<file path="src/rtl/instr_fetch_unit_pkg.sv">
// Shared constants for the instruction fetch front end: NOP filler, PC step,
// FSM encodings and buffer depth.
package instr_fetch_unit_pkg;

  localparam logic [31:0] NOP_INSTR         = 32'h0000_0013;
  localparam int          PC_STEP           = 4;
  localparam int          FETCH_FIFO_DEPTH  = 2;
  localparam int          I_MEM_LEN_DEFAULT = 1024;

  localparam logic [0:0]  FETCH_RUN  = 1'b0;
  localparam logic [0:0]  FETCH_HALT = 1'b1;

endpackage

</file>
<file path="src/rtl/instr_fetch_unit_if.sv">
// Bundle of the memory-port, redirect and decode-handshake signals around the fetch unit.
interface instr_fetch_unit_if #(
  parameter int BUS_WIDTH = 32
) ();

  logic [BUS_WIDTH-1:0] imem_addr;
  logic [BUS_WIDTH-1:0] imem_rd_data;
  logic                 redirect_valid;
  logic [BUS_WIDTH-1:0] redirect_pc;
  logic [BUS_WIDTH-1:0] instr;
  logic [BUS_WIDTH-1:0] instr_pc;
  logic                 instr_valid;
  logic                 instr_ready;
  logic                 fetch_err;

  modport master (
    output imem_addr,
    input  imem_rd_data,
    input  redirect_valid,
    input  redirect_pc,
    output instr,
    output instr_pc,
    output instr_valid,
    input  instr_ready,
    output fetch_err
  );

  modport slave (
    input  imem_addr,
    output imem_rd_data,
    output redirect_valid,
    output redirect_pc,
    input  instr,
    input  instr_pc,
    input  instr_valid,
    output instr_ready,
    input  fetch_err
  );

endinterface

</file>
<file path="src/rtl/instr_fetch_unit_fetch_fifo.sv">
// Small register-based FIFO with flush; the head is readable combinationally so
// decode sees the oldest fetched word without an extra cycle.
module fetch_fifo #(
  parameter int              WIDTH     = 64,
  parameter int              DEPTH     = 2,
  parameter int              CW        = $clog2(DEPTH + 1),
  parameter logic [WIDTH-1:0] RESET_VAL = '0
) (
  input  logic             clk,
  input  logic             rstb,
  input  logic             push,
  input  logic             pop,
  input  logic             flush,
  input  logic [WIDTH-1:0] wr_data,
  output logic [WIDTH-1:0] head,
  output logic [CW-1:0]    count,
  output logic             full,
  output logic             empty
);

  localparam int PW = (DEPTH > 1) ? $clog2(DEPTH) : 1;

  logic [WIDTH-1:0] mem_reg [DEPTH];
  logic [PW-1:0]    wr_ptr_reg;
  logic [PW-1:0]    rd_ptr_reg;
  logic [CW-1:0]    count_reg;
  logic [DEPTH-1:0] wr_en;
  logic             do_push;
  logic             do_pop;

  function automatic logic [PW-1:0] ptr_inc(input logic [PW-1:0] ptr);
    return (ptr == PW'(DEPTH - 1)) ? '0 : ptr + 1'b1;
  endfunction

  assign empty   = (count_reg == '0);
  assign full    = (count_reg == CW'(DEPTH));
  assign count   = count_reg;
  assign head    = mem_reg[rd_ptr_reg];
  assign do_pop  = pop && !empty;
  // A push into a full FIFO is only legal when the head leaves in the same cycle.
  assign do_push = push && (!full || do_pop);

  for (genvar gi = 0; gi < DEPTH; gi++) begin : g_wr_en
    assign wr_en[gi] = do_push && !flush && (wr_ptr_reg == PW'(gi));
  end

  always_ff @(posedge clk or negedge rstb) begin
    if (!rstb) begin
      for (int i = 0; i < DEPTH; i++) begin
        mem_reg[i] <= RESET_VAL;
      end
    end else begin
      for (int i = 0; i < DEPTH; i++) begin
        if (wr_en[i]) begin
          mem_reg[i] <= wr_data;
        end
      end
    end
  end

  always_ff @(posedge clk or negedge rstb) begin
    if (!rstb) begin
      wr_ptr_reg <= '0;
      rd_ptr_reg <= '0;
      count_reg  <= '0;
    end else if (flush) begin
      wr_ptr_reg <= '0;
      rd_ptr_reg <= '0;
      count_reg  <= '0;
    end else begin
      if (do_push) begin
        wr_ptr_reg <= ptr_inc(wr_ptr_reg);
      end
      if (do_pop) begin
        rd_ptr_reg <= ptr_inc(rd_ptr_reg);
      end
      count_reg <= count_reg + CW'(do_push) - CW'(do_pop);
    end
  end

endmodule

</file>
<file path="src/rtl/instr_fetch_unit.sv">
// Fetch stage: owns the PC, issues reads to the instruction port, tags the
// returning word with its PC and hands it to decode through a 2-entry buffer.
module instr_fetch_unit
  import instr_fetch_unit_pkg::*;
#(
  parameter int                   BUS_WIDTH = 32,
  parameter logic [BUS_WIDTH-1:0] RESET_PC  = '0,
  parameter int                   I_MEM_LEN = I_MEM_LEN_DEFAULT
) (
  input logic                clk,
  input logic                rstb,
  instr_fetch_unit_if.master bus
);

  localparam int                 CW       = $clog2(FETCH_FIFO_DEPTH + 1);
  localparam logic [BUS_WIDTH:0] PC_LIMIT = (BUS_WIDTH + 1)'(I_MEM_LEN) << 2;

  logic [BUS_WIDTH-1:0]   pc_reg;
  logic [BUS_WIDTH-1:0]   inflight_pc_reg;
  logic                   inflight_reg;
  logic                   fetch_err_reg;
  logic [0:0]             state_reg;

  logic [CW-1:0]          fifo_count;
  logic                   fifo_full;
  logic                   fifo_empty;
  logic [2*BUS_WIDTH-1:0] fifo_head;
  logic                   pop;
  logic                   push;
  logic                   redirect_take;
  logic                   issue_room;
  logic [CW:0]            occupancy;

  // The range compare is one bit wider so PCs near the top of the space cannot alias.
  function automatic logic pc_bad(input logic [BUS_WIDTH-1:0] addr);
    return (addr[1:0] != 2'b00) || ({1'b0, addr} >= PC_LIMIT);
  endfunction

  assign pop           = !fifo_empty && bus.instr_ready;
  assign redirect_take = bus.redirect_valid && (state_reg == FETCH_RUN);
  assign push          = inflight_reg && !redirect_take;
  assign occupancy     = (CW + 1)'(fifo_count) + (CW + 1)'(inflight_reg);
  assign issue_room    = occupancy < ((CW + 1)'(FETCH_FIFO_DEPTH) + (CW + 1)'(pop));

  always_ff @(posedge clk or negedge rstb) begin
    if (!rstb) begin
      pc_reg          <= RESET_PC;
      inflight_reg    <= 1'b0;
      inflight_pc_reg <= RESET_PC;
      fetch_err_reg   <= 1'b0;
      state_reg       <= FETCH_RUN;
    end else if (state_reg == FETCH_RUN) begin
      if (bus.redirect_valid) begin
        inflight_reg <= 1'b0;
        if (pc_bad(bus.redirect_pc)) begin
          fetch_err_reg <= 1'b1;
          state_reg     <= FETCH_HALT;
        end else begin
          pc_reg <= bus.redirect_pc;
        end
      end else if (issue_room) begin
        if (pc_bad(pc_reg)) begin
          inflight_reg  <= 1'b0;
          fetch_err_reg <= 1'b1;
          state_reg     <= FETCH_HALT;
        end else begin
          pc_reg          <= pc_reg + BUS_WIDTH'(PC_STEP);
          inflight_reg    <= 1'b1;
          inflight_pc_reg <= pc_reg;
        end
      end else begin
        inflight_reg <= 1'b0;
      end
    end else begin
      // HALT still lets an outstanding read land and the buffer drain.
      inflight_reg <= 1'b0;
    end
  end

  fetch_fifo #(
    .WIDTH     (2 * BUS_WIDTH),
    .DEPTH     (FETCH_FIFO_DEPTH),
    .CW        (CW),
    .RESET_VAL ({BUS_WIDTH'(NOP_INSTR), RESET_PC})
  ) u_fetch_fifo (
    .clk     (clk),
    .rstb    (rstb),
    .push    (push),
    .pop     (pop),
    .flush   (redirect_take),
    .wr_data ({bus.imem_rd_data, inflight_pc_reg}),
    .head    (fifo_head),
    .count   (fifo_count),
    .full    (fifo_full),
    .empty   (fifo_empty)
  );

  // The issue rule guarantees a capture never meets a full buffer without a pop.
  always_comb begin
    assert (!(push && fifo_full && !pop));
  end

  assign bus.imem_addr   = pc_reg;
  assign bus.instr       = fifo_head[2*BUS_WIDTH-1:BUS_WIDTH];
  assign bus.instr_pc    = fifo_head[BUS_WIDTH-1:0];
  assign bus.instr_valid = !fifo_empty;
  assign bus.fetch_err   = fetch_err_reg;

endmodule

</file>
<file path="src/flat_wrapper.sv">
// flat-port wrapper written by rule: the top's interface ports become plain ports
module instr_fetch_unit_flat import instr_fetch_unit_pkg::*;
#(
  parameter int                   BUS_WIDTH = 32,
  parameter logic [BUS_WIDTH-1:0] RESET_PC  = '0,
  parameter int                   I_MEM_LEN = I_MEM_LEN_DEFAULT
)
  (clk, rstb, bus_imem_addr, bus_imem_rd_data, bus_redirect_valid, bus_redirect_pc, bus_instr, bus_instr_pc, bus_instr_valid, bus_instr_ready, bus_fetch_err);
  instr_fetch_unit_if #(.BUS_WIDTH(BUS_WIDTH)) bus_i ();
  input logic clk;
  input logic rstb;
  output wire logic [$bits(bus_i.imem_addr)-1:0] bus_imem_addr;
  input wire logic [$bits(bus_i.imem_rd_data)-1:0] bus_imem_rd_data;
  input wire logic [$bits(bus_i.redirect_valid)-1:0] bus_redirect_valid;
  input wire logic [$bits(bus_i.redirect_pc)-1:0] bus_redirect_pc;
  output wire logic [$bits(bus_i.instr)-1:0] bus_instr;
  output wire logic [$bits(bus_i.instr_pc)-1:0] bus_instr_pc;
  output wire logic [$bits(bus_i.instr_valid)-1:0] bus_instr_valid;
  input wire logic [$bits(bus_i.instr_ready)-1:0] bus_instr_ready;
  output wire logic [$bits(bus_i.fetch_err)-1:0] bus_fetch_err;
  assign bus_imem_addr = bus_i.imem_addr;
  assign bus_i.imem_rd_data = bus_imem_rd_data;
  assign bus_i.redirect_valid = bus_redirect_valid;
  assign bus_i.redirect_pc = bus_redirect_pc;
  assign bus_instr = bus_i.instr;
  assign bus_instr_pc = bus_i.instr_pc;
  assign bus_instr_valid = bus_i.instr_valid;
  assign bus_i.instr_ready = bus_instr_ready;
  assign bus_fetch_err = bus_i.fetch_err;
  instr_fetch_unit #(.BUS_WIDTH(BUS_WIDTH), .RESET_PC(RESET_PC), .I_MEM_LEN(I_MEM_LEN)) u_core (.clk(clk), .rstb(rstb), .bus(bus_i));
endmodule
</file>
<file path="config.mk">
export PLATFORM = asap7
export DESIGN_NAME = instr_fetch_unit_flat
export DESIGN_NICKNAME = d
export VERILOG_FILES = /design/src/rtl/instr_fetch_unit_pkg.sv /design/src/rtl/instr_fetch_unit_if.sv /design/src/rtl/instr_fetch_unit_fetch_fifo.sv /design/src/rtl/instr_fetch_unit.sv /design/src/flat_wrapper.sv
export SDC_FILE = /design/constraint.sdc
export NUM_CORES = 1
export LEC_CHECK = 0
export BUFFER_PORTS_ARGS = -buffer_cell BUFx2_ASAP7_75t_R
export CORE_UTILIZATION = 45
export CORNER = WC
export DETAILED_ROUTE_END_ITERATION = 16
export HOLD_SLACK_MARGIN = 6.0
export PLACE_DENSITY_LB_ADDON = 0.2
export SYNTH_ARGS = -nofsm -noshare
export SYNTH_HDL_FRONTEND = slang
export SYNTH_SLANG_ARGS = --single-unit
</file>
<file path="constraint.sdc">
# times in ps, capacitances in fF
create_clock -name clk -period 790 [get_ports clk]
set_clock_uncertainty 5 [all_clocks]
set_input_delay 79 -clock clk [delete_from_list [all_inputs] [get_ports clk]]
set_output_delay 79 -clock clk [all_outputs]
set_load 1 [all_outputs]
</file>
<file path="asap7_excerpts/config.mk">
# From asap7/config.mk (excerpt)
# A value set with ?= is a default, which the design's own settings replace.
export DONT_USE_CELLS          = *x1p*_ASAP7* *xp*_ASAP7*
export DONT_USE_CELLS          += SDF* ICG*
export IO_PLACER_H             ?= M4
export IO_PLACER_V             ?= M5
export PLACE_DENSITY ?= 0.60
export MIN_ROUTING_LAYER       ?= M2
export MIN_CLK_ROUTING_LAYER   ?= M4
export MAX_ROUTING_LAYER       ?= M7
</file>
<file path="asap7_excerpts/tech.lef">
# From asap7/lef/asap7_tech_1x_201209.lef (excerpt)
LAYER M1
  TYPE ROUTING ;
  DIRECTION VERTICAL ;
  PITCH 0.036 ;
  WIDTH 0.018 ;
END M1
LAYER M2
  TYPE ROUTING ;
  DIRECTION HORIZONTAL ;
  WIDTH 0.018 ;
  PITCH 0.045 0.036 ;
END M2
LAYER M3
  TYPE ROUTING ;
  DIRECTION VERTICAL ;
  PITCH 0.036 ;
  WIDTH 0.018 ;
END M3
LAYER M4
  TYPE ROUTING ;
  DIRECTION HORIZONTAL ;
  PITCH 0.048 ;
  WIDTH 0.024 ;
END M4
LAYER M5
  TYPE ROUTING ;
  DIRECTION VERTICAL ;
  PITCH 0.048 ;
  WIDTH 0.024 ;
END M5
LAYER M6
  TYPE ROUTING ;
  DIRECTION HORIZONTAL ;
  PITCH 0.064 ;
  WIDTH 0.032 ;
END M6
LAYER M7
  TYPE ROUTING ;
  DIRECTION VERTICAL ;
  PITCH 0.064 ;
  WIDTH 0.032 ;
  TYPE ROUTING ;
  DIRECTION VERTICAL ;
END M7
# From asap7/lef/asap7sc7p5t_28_R_1x_220121a.lef (excerpt)
SITE asap7sc7p5t
  CLASS CORE ;
  SIZE 0.054 BY 0.270 ;
END asap7sc7p5t
</file>
<file path="asap7_excerpts/setRC.tcl">
# From asap7/setRC.tcl (excerpt)
# kohm/um and fF/um, for estimates until the routed wires are extracted.
set_layer_rc -layer M2 -resistance 4.62311E-02 -capacitance 1.84542E-01
set_layer_rc -layer M3 -resistance 3.63251E-02 -capacitance 1.53955E-01
set_layer_rc -layer M4 -resistance 2.03083E-02 -capacitance 1.89434E-01
set_layer_rc -layer M5 -resistance 1.93005E-02 -capacitance 1.71593E-01
set_layer_rc -layer M6 -resistance 1.18619E-02 -capacitance 1.76146E-01
set_layer_rc -layer M7 -resistance 1.25311E-02 -capacitance 1.47030E-01
set_wire_rc -signal -resistance 3.23151E-02 -capacitance 1.73323E-01
set_wire_rc -clock -resistance 5.13971E-02 -capacitance 1.44549E-01
</file>
<file path="asap7_excerpts/cells.lib">
/* Parts of the Liberty data used for synthesis and timing (excerpt, values as in the source). It
   holds, for a selection of cell families, the type with the most total area after synthesis of the
   first run. It also covers part of the worst setup path after synthesis of the first run. Some of
   that path's arcs have their delay table, in full. Where several tables fit an arc's edges, the
   slowest sets its delay; tables that set no delay on this path are left out. Units and nominal
   conditions, the same in each file, are given once. Everything else is left out. */
/* asap7/lib/NLDM/asap7sc7p5t_AO_RVT_SS_nldm_211120.lib.gz */
library (asap7sc7p5t_AO_RVT_SS_nldm_211120) {
  delay_model : table_lookup;
  capacitive_load_unit (1,ff);
  leakage_power_unit : "1pW";
  time_unit : "1ps";
  voltage_unit : "1V";
  input_threshold_pct_fall : 50;
  input_threshold_pct_rise : 50;
  nom_temperature : 100;
  nom_voltage : 0.63;
  output_threshold_pct_fall : 50;
  output_threshold_pct_rise : 50;
  slew_lower_threshold_pct_fall : 10;
  slew_lower_threshold_pct_rise : 10;
  slew_upper_threshold_pct_fall : 90;
  slew_upper_threshold_pct_rise : 90;
  operating_conditions (PVT_0P63V_100C) {
    process : 1;
    temperature : 100;
    voltage : 0.63;
  }
  lu_table_template (delay_template_7x7_x1) {
    variable_1 : input_net_transition;
    variable_2 : total_output_net_capacitance;
  }
  cell (AOI21x1_ASAP7_75t_R) {
    area : 0.11664;
    pin (Y) {
      direction : output;
      function : "(!A1 * !B) + (!A2 * !B)";
      timing () {
        related_pin : "B";
        timing_sense : negative_unate;
        timing_type : combinational;
        when : "(A1 * !A2)";
        cell_rise (delay_template_7x7_x1) {
          index_1 ("5, 10, 20, 40, 80, 160, 320");
          index_2 ("0.36, 0.72, 1.44, 2.88, 5.76, 11.52, 23.04");
          values ( \
            "12.7283, 15.146, 19.8562, 29.1023, 47.4111, 83.8864, 156.739", \
            "14.0341, 16.4854, 21.2389, 30.6509, 48.9096, 85.3163, 158.189", \
            "17.0664, 19.4792, 24.1901, 33.5064, 51.896, 88.2735, 161.183", \
            "21.4104, 24.5949, 30.3571, 39.7861, 58.305, 94.8436, 167.674", \
            "26.7855, 31.1011, 38.696, 51.1951, 71.2068, 107.711, 180.429", \
            "33.5176, 39.1619, 48.9716, 65.8487, 92.5095, 132.828, 206.324", \
            "41.4762, 48.7961, 61.6573, 83.9761, 119.51, 174.22, 258.916" \
          );
        }
      }
    }
    pin (A1) {
      direction : input;
      capacitance : 1.02945;
      rise_capacitance : 1.02081;
      fall_capacitance : 1.02945;
    }
    pin (A2) {
      direction : input;
      capacitance : 0.885352;
      rise_capacitance : 0.885352;
      fall_capacitance : 0.883103;
    }
    pin (B) {
      direction : input;
      capacitance : 1.06635;
      rise_capacitance : 1.06635;
      fall_capacitance : 1.06424;
    }
  }
}
/* asap7/lib/NLDM/asap7sc7p5t_OA_RVT_SS_nldm_211120.lib.gz */
library (asap7sc7p5t_OA_RVT_SS_nldm_211120) {
  cell (OA21x2_ASAP7_75t_R) {
    area : 0.10206;
    leakage_power () {
      value : 2495.68;
    }
    pin (Y) {
      direction : output;
      function : "(A1 * B) + (A2 * B)";
    }
    pin (A1) {
      direction : input;
      capacitance : 0.513005;
      rise_capacitance : 0.508331;
      fall_capacitance : 0.513005;
    }
    pin (A2) {
      direction : input;
      capacitance : 0.542924;
      rise_capacitance : 0.542924;
      fall_capacitance : 0.542145;
    }
    pin (B) {
      direction : input;
      capacitance : 0.531608;
      rise_capacitance : 0.531608;
      fall_capacitance : 0.525547;
    }
  }
}
/* asap7/lib/NLDM/asap7sc7p5t_SEQ_RVT_SS_nldm_220123.lib */
library (asap7sc7p5t_SEQ_RVT_SS_nldm_220123) {
  cell (DFFASRHQNx1_ASAP7_75t_R) {
    area : 0.37908;
    leakage_power () {
      value : 4004.39;
    }
    pin (QN) {
      direction : output;
      function : "IQN";
    }
    pin (CLK) {
      direction : input;
      capacitance : 0.433982;
      rise_capacitance : 0.433982;
      fall_capacitance : 0.433396;
    }
    pin (D) {
      direction : input;
      capacitance : 0.527811;
      rise_capacitance : 0.527811;
      fall_capacitance : 0.521693;
    }
    pin (RESETN) {
      direction : input;
      capacitance : 0.704025;
      rise_capacitance : 0.704025;
      fall_capacitance : 0.701066;
    }
    pin (SETN) {
      direction : input;
      capacitance : 1.02641;
      rise_capacitance : 1.02641;
      fall_capacitance : 1.0259;
    }
    ff (IQN,IQNN) {
      clear : "!SETN";
      clocked_on : "CLK";
      next_state : "!D";
      preset : "!RESETN";
    }
  }
}
/* asap7/lib/NLDM/asap7sc7p5t_SIMPLE_RVT_SS_nldm_211120.lib.gz */
library (asap7sc7p5t_SIMPLE_RVT_SS_nldm_211120) {
  lu_table_template (delay_template_7x7_x1) {
    variable_1 : input_net_transition;
    variable_2 : total_output_net_capacitance;
  }
  cell (AND2x2_ASAP7_75t_R) {
    area : 0.08748;
    pin (Y) {
      direction : output;
      function : "(A * B)";
      timing () {
        related_pin : "B";
        timing_sense : positive_unate;
        timing_type : combinational;
        cell_fall (delay_template_7x7_x1) {
          index_1 ("5, 10, 20, 40, 80, 160, 320");
          index_2 ("1.44, 2.88, 5.76, 11.52, 23.04, 46.08, 92.16");
          values ( \
            "28.4799, 33.1928, 41.1152, 55.6228, 83.7529, 139.663, 251.243", \
            "30.1334, 34.8366, 42.7967, 57.3146, 85.4659, 141.352, 252.937", \
            "33.7086, 38.4094, 46.3877, 60.9097, 89.1309, 145.002, 256.54", \
            "40.9098, 45.5245, 53.4123, 67.8477, 96.0312, 151.862, 263.44", \
            "52.0512, 57.0897, 65.2995, 79.9126, 107.983, 163.351, 274.894", \
            "67.3305, 72.7524, 81.4372, 96.4364, 124.595, 180.207, 290.629", \
            "87.5312, 93.6967, 103.125, 118.586, 147.11, 203.057, 314.595" \
          );
        }
      }
    }
    pin (A) {
      direction : input;
      capacitance : 0.447496;
      rise_capacitance : 0.447496;
      fall_capacitance : 0.437154;
    }
    pin (B) {
      direction : input;
      capacitance : 0.490388;
      rise_capacitance : 0.489888;
      fall_capacitance : 0.490388;
    }
  }
  cell (NAND2x1_ASAP7_75t_R) {
    area : 0.08748;
    leakage_power () {
      value : 1019.9;
    }
    pin (Y) {
      direction : output;
      function : "(!A) + (!B)";
      timing () {
        related_pin : "B";
        timing_sense : negative_unate;
        timing_type : combinational;
        cell_rise (delay_template_7x7_x1) {
          index_1 ("5, 10, 20, 40, 80, 160, 320");
          index_2 ("0.72, 1.44, 2.88, 5.76, 11.52, 23.04, 46.08");
          values ( \
            "12.3744, 17.2705, 26.6898, 45.2205, 82.0822, 155.694, 302.851", \
            "13.9611, 18.9133, 28.3629, 46.9443, 83.8282, 157.491, 304.64", \
            "17.548, 22.3197, 31.8669, 50.5575, 87.4359, 161.049, 308.168", \
            "23.1055, 29.3877, 39.2225, 57.8283, 94.6082, 168.332, 315.63", \
            "30.7731, 39.3122, 52.6255, 72.7843, 109.539, 182.741, 330.503", \
            "41.2719, 53.0757, 71.5333, 99.1841, 140.36, 213.306, 360.3", \
            "56.4957, 71.9807, 96.7436, 134.789, 192.036, 275.345, 422.132" \
          );
        }
      }
    }
    pin (A) {
      direction : input;
      capacitance : 0.924899;
      rise_capacitance : 0.924899;
      fall_capacitance : 0.89242;
    }
    pin (B) {
      direction : input;
      capacitance : 0.924444;
      rise_capacitance : 0.924352;
      fall_capacitance : 0.924444;
    }
  }
}
</file>
-- After elaboration in Yosys (flattened, before gate mapping)
Index checks and enable logic that the tools add are counted.
- add/sub/neg operators: 7
- $lt $le $gt $ge: 4
- equality and inequality tests: 4
- muxes and demuxes: 27
- bitwise operators: 5
- reductions and logical operators: 24
- operators with widths (operator ; count):
    2-to-1 mux 64 bit ; 3
    2-to-1 mux 32 bit ; 4
    greater-or-equal comparator 32 x 13 -> 1 bit (second input constant) ; 2
    adder 32 x 3 -> 32 bit (second input constant) ; 1
    2-to-1 mux 1 bit ; 19
    AND reduction 4 bit ; 3
    nonzero test 2 bit ; 6
    logical AND 1 bit ; 8
    inequality test 2 bit (second input constant) ; 2
    NOT 1 bit ; 4
    adder 2 x 1 -> 3 bit ; 1
    adder 2 x 1 -> 3 bit (first input constant) ; 1
    zero test 1 bit ; 3
    logical OR 1 bit ; 3
    < comparator 3 bit ; 1
    adder 1 bit (second input constant) ; 2
    adder 2 x 1 -> 2 bit ; 1
    == test 2 bit (second input constant) ; 1
    greater-or-equal comparator 2 bit (second input constant) ; 1
    zero test 2 bit ; 1
    2-to-1 mux 2 bit ; 1
    inequality test 2 x 1 -> 1 bit (second input constant) ; 1
    NOT 1 -> 2 bit ; 1
    subtractor 2 x 1 -> 2 bit ; 1
- register bits: 199
- input port bits: 68
- output and inout bits: 98
- word-level logic and storage cells: 81

-- Longest topological paths before layout
Gate-level depths: netlist of the first run.
- word-level depth: 9
- mapped depth: 9
- mapped depth without buffers: 7

-- Hierarchy
A second synthesis of the first run with hierarchy kept.
- cells, all modules: 971
- area total of the unflattened synthesis: 147.870 µm²
- by module, submodules not included (module ; times used ; cells each ; area an instance (µm²) ; sequential area each (µm²)):
    fetch_fifo ; 1 ; 667 ; 101.958 ; 50.039
    instr_fetch_unit ; 1 ; 304 ; 45.912 ; 25.398

-- Worst setup path before layout of the first run
No wires, ideal clock.
- path kind: reg-to-reg
- from: register u_core.inflight_reg
- to: register u_core.inflight_pc_reg[8]
- setup time: 37.8 ps
- arrival: 397.7 ps
- data required time: 747.2 ps
- setup slack: 349.5 ps
- stages on the path, launching flop included: 10
- buffers on the path: 2
- clock period less this slack: 440.5 ps
- cells stage by stage: DFFASRHQNx1 -> BUFx2 -> OA21x2 -> AO21x1 -> NAND2x1 -> OR2x2 -> INVx2 -> BUFx2 -> AND2x2 -> AOI21x1
- cells in the longest elaborated chain, start to end: 3
- ends and longest elaborated chain (what ; RTL line ; text):
    start, declared ; instr_fetch_unit.sv:20 ; logic inflight_reg;
    start signal, assigned ; instr_fetch_unit.sv:48 ; inflight_reg <= 1'b0;
    start signal, assigned ; instr_fetch_unit.sv:54 ; inflight_reg <= 1'b0;
    start signal, assigned ; instr_fetch_unit.sv:63 ; inflight_reg <= 1'b0;
    adder 2 x 1 -> 3 bit ; instr_fetch_unit.sv:42 ; assign occupancy = (CW + 1)'(fifo_count) + (CW + 1)'(inflight_reg);
    < comparator 3 bit ; instr_fetch_unit.sv:43 ; assign issue_room = occupancy < ((CW + 1)'(FETCH_FIFO_DEPTH) + (CW + 1)'(pop));
    AND reduction 4 bit (no source line) ; -- ;
    end signal, assigned ; instr_fetch_unit.sv:69 ; inflight_pc_reg <= pc_reg;
    end, declared ; instr_fetch_unit.sv:19 ; logic [BUS_WIDTH-1:0] inflight_pc_reg;
Every way passes these cells.
A chain may end at the register's enable or synchronous reset.

-- Final worst setup path of the first run
- from: register u_core.u_fetch_fifo.rd_ptr_reg
- to: output port bus_instr[30]
- cells in the longest elaborated chain, start to end: 4
- ends and longest elaborated chain (what ; RTL line ; text):
    start, declared ; instr_fetch_unit_fetch_fifo.sv:25 ; logic [PW-1:0] rd_ptr_reg;
    start signal, assigned ; instr_fetch_unit_fetch_fifo.sv:75 ; rd_ptr_reg <= ptr_inc(rd_ptr_reg);
    NOT 1 -> 2 bit (implied by the code) ; instr_fetch_unit_fetch_fifo.sv:38 ; assign head = mem_reg[rd_ptr_reg];
    2-to-1 mux 64 bit (implied by the code) (3 in a row) ; instr_fetch_unit_fetch_fifo.sv:38 ;
    end, declared ; flat_wrapper.sv:16 ; output wire logic [$bits(bus_i.instr)-1:0] bus_instr;
Every way passes these cells. The select of a mux whose other input is x is not followed.

-- Use of the excerpt's cells after synthesis of the first run
- cells by type (library cell ; count ; area of all instances (µm²)):
    DFFASRHQNx1 ; 199 ; 75.437
    OA21x2 ; 101 ; 10.308
    NAND2x1 ; 102 ; 8.923
    AND2x2 ; 86 ; 7.523
    AOI21x1 ; 45 ; 5.249
    types not in the excerpt (23) ; 385 ; 30.122
    total ; 918 ; 137.562

-- Cell delays on the worst setup path before layout of the first run
No wires, ideal clock.
- path kind: reg-to-reg
- launch clock arrival: 0.0 ps
- arc by arc (library cell ; pins ; transitions ; slew at the input (ps) ; fanout ; output load (fF) ; arc delay (ps) ; output arrival (ps)):
    DFFASRHQNx1 ; CLK->QN ; rise->fall ; 0.0 ; 1 ; 0.51 ; 75.7 ; 75.7
    BUFx2 ; A->Y ; fall->fall ; 32.1 ; 8 ; 5.63 ; 49.4 ; 125.1
    OA21x2 ; A2->Y ; fall->fall ; 35.0 ; 2 ; 0.91 ; 43.0 ; 168.1
    AO21x1 ; B->Y ; fall->fall ; 15.4 ; 3 ; 2.46 ; 44.1 ; 212.2
    NAND2x1 ; B->Y ; fall->rise ; 31.8 ; 3 ; 1.27 ; 25.2 ; 237.3
    OR2x2 ; A->Y ; rise->rise ; 43.8 ; 2 ; 1.62 ; 41.0 ; 278.3
    INVx2 ; A->Y ; rise->fall ; 19.6 ; 6 ; 3.07 ; 17.1 ; 295.4
    BUFx2 ; A->Y ; fall->fall ; 19.0 ; 10 ; 6.29 ; 46.5 ; 341.9
    AND2x2 ; B->Y ; fall->fall ; 38.1 ; 1 ; 1.06 ; 39.0 ; 380.9
    AOI21x1 ; B->Y ; fall->rise ; 15.3 ; 1 ; 0.53 ; 16.8 ; 397.7
- arrival: 397.7 ps
- data required time: 747.2 ps
- setup slack: 349.5 ps

==> results.cfg, run 1 <==
[final_layout]
drive_gt1_share_pct = 36.6
fin_area_um2 = 170
area_growth_syn_to_layout_pct = 23.8
largest_register_ffs = 128
count_of_inserted_antenna_diode_cells = 0
layoutNonFillerInstCount = 1472
final_net_count = 1399
layout.core_utilization_pct = 56.5
layout_common_cells = BUFx2, DFFASRHQNx1, TIEHIx1
layout.cells.most_common = BUFx2

[yosys]
synthesis.yosys.warnings = 1
synth.lib_cells_used.distinct = 28
yosys_register_bits = 199
synthesis.area_per_instance_um2 = 0.150
mapped_cells = 918
post_synth_instance_area_um2 = 138
synth-seq-area-share_pct = 54.8

[worst_setup_path]
crit_buf_inv = 2
critical_path_required_ps = 706
timing.critical_path.arrival_ps = 543
critPathSlowestCell = DFFASRHQNx1
path_class = reg -> out
cp-start-kind = flip-flop
cp_max_fo = 76
highest_cell_delay_on_the_worst_timing_path_ps = 128
cp_delay_by_family_top = flip-flops
timing.critical_path.cells = BUFx5 -> NAND2x1 -> OA21x2 -> BUFx2
timing.critical_path.to_type = output port

[routing]
wl_per_cell_um = 1.81
routed-wl-m4_um = 268
route.antenna.remaining_nets = 0
drt_iter0_drc = 203
drc = 0
m3_length_um = 1250
wirelength_um = 2670
dr.pass1.iters = 4
detailroute.via_count = 9435
route.layer.m2.wl_um = 1090
vias_per_cell = 6.41

[grt]
maximum_number_of_pins_on_one_net_before_global_route_repair = 82
grt_pass1_vias = 8825
grt_usage_pct = 8.75
grt_pass1_wl_um = 4370
globalRouteOverflowTotal = 0

[placement]
globalplace.congestion = 0.544
port_buffers = 165
dpl-instance-area_um2 = 159
numPlacedInstances = 1362
dpl.hpwl_um = 1730

[cts]
clockBufferDepth = 2
clk_transition_reported_paths_ps = 27
cts_setup_buffers = 0
clock_tree.root_cell = BUFx4
cts_sinks = 199
cts_tree = done
cts-buffers-inserted = 17
cts-htree-levels = 4
worstSkewPairLatency_ps = 129

[floorplan]
die-area_um2 = 380
fp.dieH_um = 19.5
placeableCoreArea_um2 = 301
start_util_pct = 45.6
rows = 64
die-width_um = 19.5
top_level_ports = 166

[timing]
fin_setup_tns_ps = 0
finalWorstPathRequiredPeriod_ps = 627
final_max_tran_viols = 0
final.period_utilization_pct = 79.3
unrepaired_setup_endpoints_after_global_routing = false
timing_worst_slew_pin_value_ps = 290
report.final.setup_viol = 0
slew_headroom_pct = 9.43
achievable-frequency_mhz = 1600
final-hold-violation-count = 0

[power]
pwr_density_cell_nw_per_um2 = 2940
power.leakage_nw = 1770
peakVddDrop_v = 0.00141
totalPowerFinal_mw = 0.501

[min_path]
timing.hold.worst.class = in -> reg

[flow_run]
max-cap-violations = 0

[run_status]
result_of_the_run = finished clean
[repair_timing]
item | CTS | global route
setup endpoints to repair | 0 | 0
endpoints found under the hold margin | 150 | 1
hold buffers | 77 | 1
[worst paths after layout]
path / from / end / slack, ps / cells after the start
worst max-delay path: u_core.u_fetch_fifo.rd_ptr_reg$_DFFE_PN0P_ / bus_instr[30] / 163 / 4
min in group asynchronous: rstb / u_core.u_fetch_fifo.mem_reg[102]$_DFFE_PN0P_ / 17 / 4
worst min register to register: u_core.u_fetch_fifo.mem_reg[77]$_DFFE_PN0P_ / u_core.u_fetch_fifo.mem_reg[77]$_DFFE_PN0P_ / 79 / 1
max in group asynchronous: rstb / u_core.u_fetch_fifo.mem_reg[113]$_DFFE_PN0P_ / 602 / 5
worst min-delay path: bus_instr_ready / u_core.u_fetch_fifo.rd_ptr_reg$_DFFE_PN0P_ / 14 / 3
worst max register to register: u_core.bus.imem_addr[27]$_DFFE_PN0P_ / u_core.inflight_reg$_DFF_PN0_ / 209 / 6
[report_power, final]
group,internal [mW],switching (mW)
combinational,0.0810,0.0722
sequential,0.170,0.00188
clock,0.0836,0.0900
[kinds of logic after synthesis]
logic type	after synthesis	synth area share [%]
other	1	0.0318
flip-flops	199	54.8
AND/OR/NAND/NOR	300	19.4
XOR/XNOR	1	0.117
AO/OA/AOI/OAI	248	18.9
buffers and inverters	169	6.74
[area by class of cell]
| cell class | instances | area, um2 |
|---|---|---|
| clock buffers | 19 | 3.65 |
| clock inverters | 13 | 2.00 |
| fillers | 1674 | 131 |
| inverters | 109 | 4.80 |
| multi-input cells | 549 | 52.8 |
| flip-flops and latches | 199 | 75.4 |
| well taps | 128 | 3.73 |
| tie cells | 199 | 8.70 |
| repair buffers | 256 | 19.1 |
[stage by stage]
stage / setup slack [ps] / hold slack [ps]
global route: 146 / 7.62
finish: 163 / 14.3
CTS: 191 / 7.75
detailed placement: 137 / 79.5
floorplan: 350 / 31.2
global placement: 149 / 79.9
[synth_stat cells (all sizes together)]
master	n	share of area (%)
AO22	10	1.0
NAND3	2	0.23
XOR2	1	0.12
AO221	10	1.1
DFFASRHQN	199	55
OA211	3	0.25
OA21	101	7.5
TIEHI	1	0.032
OR5	3	0.25
BUF	60	3.3
AO21	73	4.6
AO32	2	0.17
OR3	10	0.64
OAI21	2	0.17
NOR2	72	4.6
AOI22	2	0.21
AOI21	45	3.8
AND4	5	0.37
AND3	8	0.51
NAND2	102	6.5
AND2	86	5.5
INV	109	3.5
OR2	3	0.19
AND5	2	0.17
OR4	7	0.52
[routing by layer]
layer | vias up | part of all wire (%) | global-route usage [%]
M5 | 2 | 2.5 | 2.12
M1 | 3568 | - | -
M3 | 520 | 47 | 16.5
M6 | 0 | 0 | 0
M4 | 83 | 10 | 3.31
M7 | - | 0 | 0
M2 | 5262 | 41 | 21.3
[tightest hold or removal path, cell delays in order]
cell     delay [ps]
BUFx2            35
AOI21x1          20
OA21x2           36
(Power assumes the default switching activity.)
==> run 2, diff against run 1 <==
==> constraint.sdc (replaced) <==
# times in ps, capacitances in fF
create_clock -name clk -period 630 [get_ports clk]
set_clock_uncertainty 5 [all_clocks]
set_input_delay 63 -clock clk [delete_from_list [all_inputs] [get_ports clk]]
set_output_delay 63 -clock clk [all_outputs]
set_load 1 [all_outputs]
==> run 2 against run 1 <==
  * Combinational power grew 28%
  * Largest cell class unchanged
  * Non-clock buffer count up 45
  * Critical endpoint is now bus_instr_pc[0]
  * Setup slack worse by 110 ps
  * Critical path type unchanged
==> results.cfg, run 2 (synthesis gave the netlist of run 1 again) <==
[floorplan]
placeableCoreArea_um2 = 301
rows = 64
fp.dieH_um = 19.5
die-area_um2 = 380
die-width_um = 19.5
top_level_ports = 166
start_util_pct = 45.6

[cts]
clock_tree.root_cell = BUFx4
clk_transition_reported_paths_ps = 29
cts_sinks = 199
post_cts_hold_buffer_count = 80
cts_setup_buffers = 0
cts_tree = done
clockBufferDepth = 2
worstSkewPairLatency_ps = 131
cts-buffers-inserted = 17
cts-htree-levels = 4

[placement]
preCtsSetupSlack_ps = 80.5
port_buffers = 165
globalplace.congestion = 0.549
dpl.hpwl_um = 1790
dpl-instance-area_um2 = 160

[power]
totalPowerFinal_mw = 0.640
pwr_density_cell_nw_per_um2 = 3670
peakVddDrop_v = 0.00135
power.leakage_nw = 1840

[routing]
wl_per_cell_um = 1.80
route.antenna.remaining_nets = 0
dr.pass1.iters = 5
detailroute.via_count = 9677
wirelength_um = 2730
drt_iter0_drc = 212
vias_per_cell = 6.38
drc = 0

[worst_setup_path]
critical_path_required_ps = 562
path_class = reg -> out
timing.critical_path.to_type = output port
timing.critical_path.arrival_ps = 509
cp-start-kind = flip-flop
cp_max_fo = 34

[timing]
final-hold-violation-count = 0
slew_headroom_pct = 34.5
report.final.setup_viol = 0
timing_worst_slew_pin_value_ps = 210
achievable-frequency_mhz = 1730
fin_setup_tns_ps = 0
final_max_tran_viols = 0
unrepaired_setup_endpoints_after_global_routing = false
finalWorstPathRequiredPeriod_ps = 577
post-route-worst-setup-slack_ps = 53.1
final.period_utilization_pct = 91.6

[grt]
grt_pass1_vias = 8767
grt_usage_pct = 8.78
maximum_number_of_pins_on_one_net_before_global_route_repair = 72
globalRouteOverflowTotal = 0
grt_pass1_wl_um = 4390

[final_layout]
drive_gt1_share_pct = 38.7
fin_area_um2 = 174
layout.cells.most_common = BUFx2
layout.core_utilization_pct = 57.8
area_growth_syn_to_layout_pct = 26.7
layout_common_cells = BUFx2, DFFASRHQNx1, TIEHIx1
largest_register_ffs = 128
final_net_count = 1444
fill_cells = 1640
count_of_inserted_antenna_diode_cells = 0

[flow_run]
max-cap-violations = 0

[min_path]
timing.hold.worst.class = in -> reg

[run_status]
result_of_the_run = finished clean
run 2: changes by cell type in the layout (fill, tap and decap cells not counted), sizes merged:
cell / previous run / this run
BUF: 275 / 319
CKINVDC: 3 / 4
run 2: through the flow:
stage                     std cells  hold WS (ps)
after floorplan                1116          15.2
after global placement         1370          76.7
after detailed placement       1370          77.1
after CTS                      1482          6.10
after global routing           1517          6.22
final                          1517          11.7
run 2: area by class of cell:
cell class,instances,area (um2),share of cell area (%)
tie,199,8.70,4.99
clock inverter,14,2.42,1.39
multi-input combinational,549,52.8,30.3
timing repair buffer,301,22.8,13.1
sequential,199,75.4,43.3
clock buffer,18,3.57,2.05
tap,128,3.73,2.14
inverter,109,4.80,2.75
run 2: power by group:
group | switching, mW | internal [mW]
registers | 0.00382 | 0.214
clock network | 0.119 | 0.106
logic | 0.0919 | 0.104
total | 0.214 | 0.423
run 2: path summary, 6_finish.rpt:
path	start	end	slack [ps]	cells past startpoint
min in group asynchronous	rstb	u_core.u_fetch_fifo.mem_reg[38]$_DFFE_PN0P_	15	4
max reg2reg	u_core.inflight_reg$_DFF_PN0_	u_core.inflight_pc_reg[26]$_DFFE_PN0P_	72	7
max	u_core.u_fetch_fifo.rd_ptr_reg$_DFFE_PN0P_	bus_instr_pc[0]	53	4
min reg2reg	u_core.bus.fetch_err$_DFFE_PN0P_	u_core.bus.fetch_err$_DFFE_PN0P_	77	1
max in group asynchronous	rstb	u_core.u_fetch_fifo.mem_reg[36]$_DFFE_PN1P_	473	4
min	bus_imem_rd_data[31]	u_core.u_fetch_fifo.mem_reg[63]$_DFFE_PN0P_	12	4
run 2: critical path, stage by stage, from the launching register on:
cell	delay, ps
DFFASRHQNx1	156
BUFx3	100
NAND2x1	42
OA21x2	41
BUFx2	30
run 2: metal layers:
layer  up-vias  GRT usage, %  share of wire [%]  wire length (um)
M7           -             0                  0                 0
M3         547          16.9                 47              1300
M4          89          3.12                 10               286
M5           0          2.11                2.5                68
M6           0             0                  0                 0
M2        5383          21.1                 40              1080
M1        3658             -                  -                 -
==> run 3, diff against run 2 <==
--- a/config.mk
+++ b/config.mk
@@ -6,8 +6,10 @@
 export NUM_CORES = 1
 export LEC_CHECK = 0
 export BUFFER_PORTS_ARGS = -buffer_cell BUFx2_ASAP7_75t_R
+export CORE_MARGIN = 1
 export CORE_UTILIZATION = 45
 export CORNER = WC
+export CTS_BUF_LIST = BUFx8_ASAP7_75t_R BUFx16f_ASAP7_75t_R
 export DETAILED_ROUTE_END_ITERATION = 16
 export HOLD_SLACK_MARGIN = 6.0
 export PLACE_DENSITY_LB_ADDON = 0.2
==> run 3 against run 2 <==
  * Routed wire length down 1.1%
  * Sequential share of layout area rose by 0.21 points
  * Utilization fell by 0.28 points
  * Global-route usage barely moved
  * Setup slack improved by 15 ps
  * Hold slack gained 2.2 ps
  * First-iteration DRC count is 6.1% lower
  * Die area unchanged
  * Highest routed layer unchanged
==> results.cfg, run 3 (synthesis gave the netlist of run 1 again) <==
[worst_setup_path]
path_class = reg -> reg
regToRegStartpoint = u_core.inflight_reg$_DFF_PN0_
timing.critical_path.to_type = flip-flop
critPathSlowestCell = DFFASRHQNx1
r2r.worst_path.cells = 7
r2r_setup_slack_ps = 68
critical_path_required_ps = 702
cp-start-kind = flip-flop
rr_endpoint = u_core.inflight_pc_reg[19]$_DFFE_PN0P_
highest_cell_delay_on_the_worst_timing_path_ps = 135
timing.critical_path.cells = OA21x2 -> AO21x1 -> NAND2x1 -> OR2x2 -> INVx2 -> BUFx6f -> NOR2x1
cp_max_fo = 20
timing.critical_path.arrival_ps = 634

[cts]
worstSkewPairLatency_ps = 118
post_cts_hold_buffer_count = 79
cts_setup_buffers = 0
clk_transition_reported_paths_ps = 27
clockBufferDepth = 2
cts_tree = done
clock_tree.root_cell = BUFx8
cts_sinks = 199
cts-htree-levels = 4
cts-buffers-inserted = 17

[routing]
vias_per_cell = 6.33
dr.pass1.iters = 4
route.antenna.remaining_nets = 0
drt_iter0_drc = 199
wirelength_um = 2700
drc = 0
detailroute.via_count = 9376
wl_per_cell_um = 1.82

[power]
totalPowerFinal_mw = 0.696
pwr_density_cell_nw_per_um2 = 4010
power_switching_mw = 0.223
power_share_of_the_sequential_group_pct = 31.4
cellInternalPower_mw = 0.471
power.leakage_nw = 1850
peakVddDrop_v = 0.00211
power.share.combinational_pct = 27.8
p_clk_share_pct = 40.8
switching_share_pct = 32.0

[final_layout]
seq_area_um2 = 75.4
fill_cells = 1643
layout_common_cells = BUFx2, DFFASRHQNx1, TIEHIx1
area_growth_syn_to_layout_pct = 26.1
layoutNonFillerInstCount = 1481
largest_register_ffs = 128
multi_input_comb_area_um2 = 52.8
drive_gt1_share_pct = 37.0
count_of_inserted_antenna_diode_cells = 0
layout.cells.most_common = BUFx2
final_net_count = 1408

[min_path]
timing.hold.worst.class = in -> reg
hold_path_startpoint = bus_instr_ready
hold_end = u_core.u_fetch_fifo.rd_ptr_reg$_DFFE_PN0P_
min_delay_path_depth = 3

[grt]
maximum_number_of_pins_on_one_net_before_global_route_repair = 70
grt_pass1_vias = 8820
grt_usage_pct = 8.81
grt_pass1_wl_um = 4410
globalRouteOverflowTotal = 0

[timing]
fin_hold_ws_ps = 13.9
unrepaired_setup_endpoints_after_global_routing = false
finalWorstPathRequiredPeriod_ps = 562
fin_setup_tns_ps = 0
final_max_tran_viols = 0
timing_worst_slew_pin_value_ps = 200
slew_headroom_pct = 37.4
final-hold-violation-count = 0
final.period_utilization_pct = 89.2
report.final.setup_viol = 0
achievable-frequency_mhz = 1780

[floorplan]
start_util_pct = 45.6
top_level_ports = 166
rows = 64
fp.dieH_um = 19.5
die-width_um = 19.5
placeableCoreArea_um2 = 301
die-area_um2 = 380

[run_status]
result_of_the_run = finished clean

[placement]
globalplace.congestion = 0.549
numPlacedInstances = 1370
dpl.hpwl_um = 1790
port_buffers = 165

[flow_run]
max-cap-violations = 0
-- run 3: per-layer routing --
layer / routed length (um) / GRT usage, % / vias to the layer above / share of wire [%]
M1: - / - / 3586 / -
M3: 1290 / 17.1 / 515 / 48
M7: 0 / 0 / - / 0
M4: 283 / 3.06 / 67 / 10
M5: 59 / 1.97 / 0 / 2.2
M6: 0 / 0 / 0 / 0
M2: 1070 / 21.3 / 5208 / 40
-- run 3: power by group through the flow --
stage	registers, mW	clock network (mW)	logic (mW)
global route	0.219	0.297	0.205
finish	0.219	0.284	0.193
floorplan	0.220	0	0.114
CTS	0.219	0.288	0.197
detailed placement	0.224	0	0.190
global placement	0.224	0	0.190
-- run 3: layout make-up --
| class | count | share of cell area [%] |
|---|---|---|
| clock buffer | 17 | 3.06 |
| clock inverter | 15 | 1.43 |
| inverter | 109 | 2.77 |
| multi-input combinational | 549 | 30.4 |
| sequential | 199 | 43.5 |
| tap | 128 | 2.15 |
| tie | 199 | 5.02 |
| timing repair buffer | 265 | 11.6 |
-- run 3: metrics by stage --
stage	cell area [um2]	utilization [%]	worst slack [ps]
floorplan	146	-	190
global route	173	57.6	48.5
global placement	160	53.0	88.4
detailed placement	160	53.0	80.5
CTS	173	57.6	67.0
finish	173	57.6	68.0
-- run 3: worst max path at each step --
| stage | start | depth (start not counted) | to | slack (ps) |
|---|---|---|---|---|
| 2_1_floorplan | u_core.inflight_reg$_DFF_PN0_ | 9 | u_core.inflight_pc_reg[8]$_DFFE_PN0P_ | 190 |
| 3_5_place_dp | u_core.inflight_reg$_DFF_PN0_ | 7 | u_core.inflight_pc_reg[24]$_DFFE_PN0P_ | 80 |
| 6_report | u_core.inflight_reg$_DFF_PN0_ | 7 | u_core.inflight_pc_reg[19]$_DFFE_PN0P_ | 68 |
| 3_3_place_gp | u_core.inflight_reg$_DFF_PN0_ | 7 | u_core.inflight_pc_reg[23]$_DFFE_PN0P_ | 88 |
| 5_1_grt | u_core.u_fetch_fifo.rd_ptr_reg$_DFFE_PN0P_ | 3 | bus_instr_pc[0] | 48 |
| 4_1_cts | u_core.u_fetch_fifo.rd_ptr_reg$_DFFE_PN0P_ | 4 | bus_instr_pc[0] | 67 |
-- run 3: worst max-delay path: cells and delay by family, from the launching register on --
kind,cells,cell delay [ps]
buffers and inverters,2,146
flip-flops,1,135
AND/OR/NAND/NOR,3,125
AO/OA/AOI/OAI,2,104
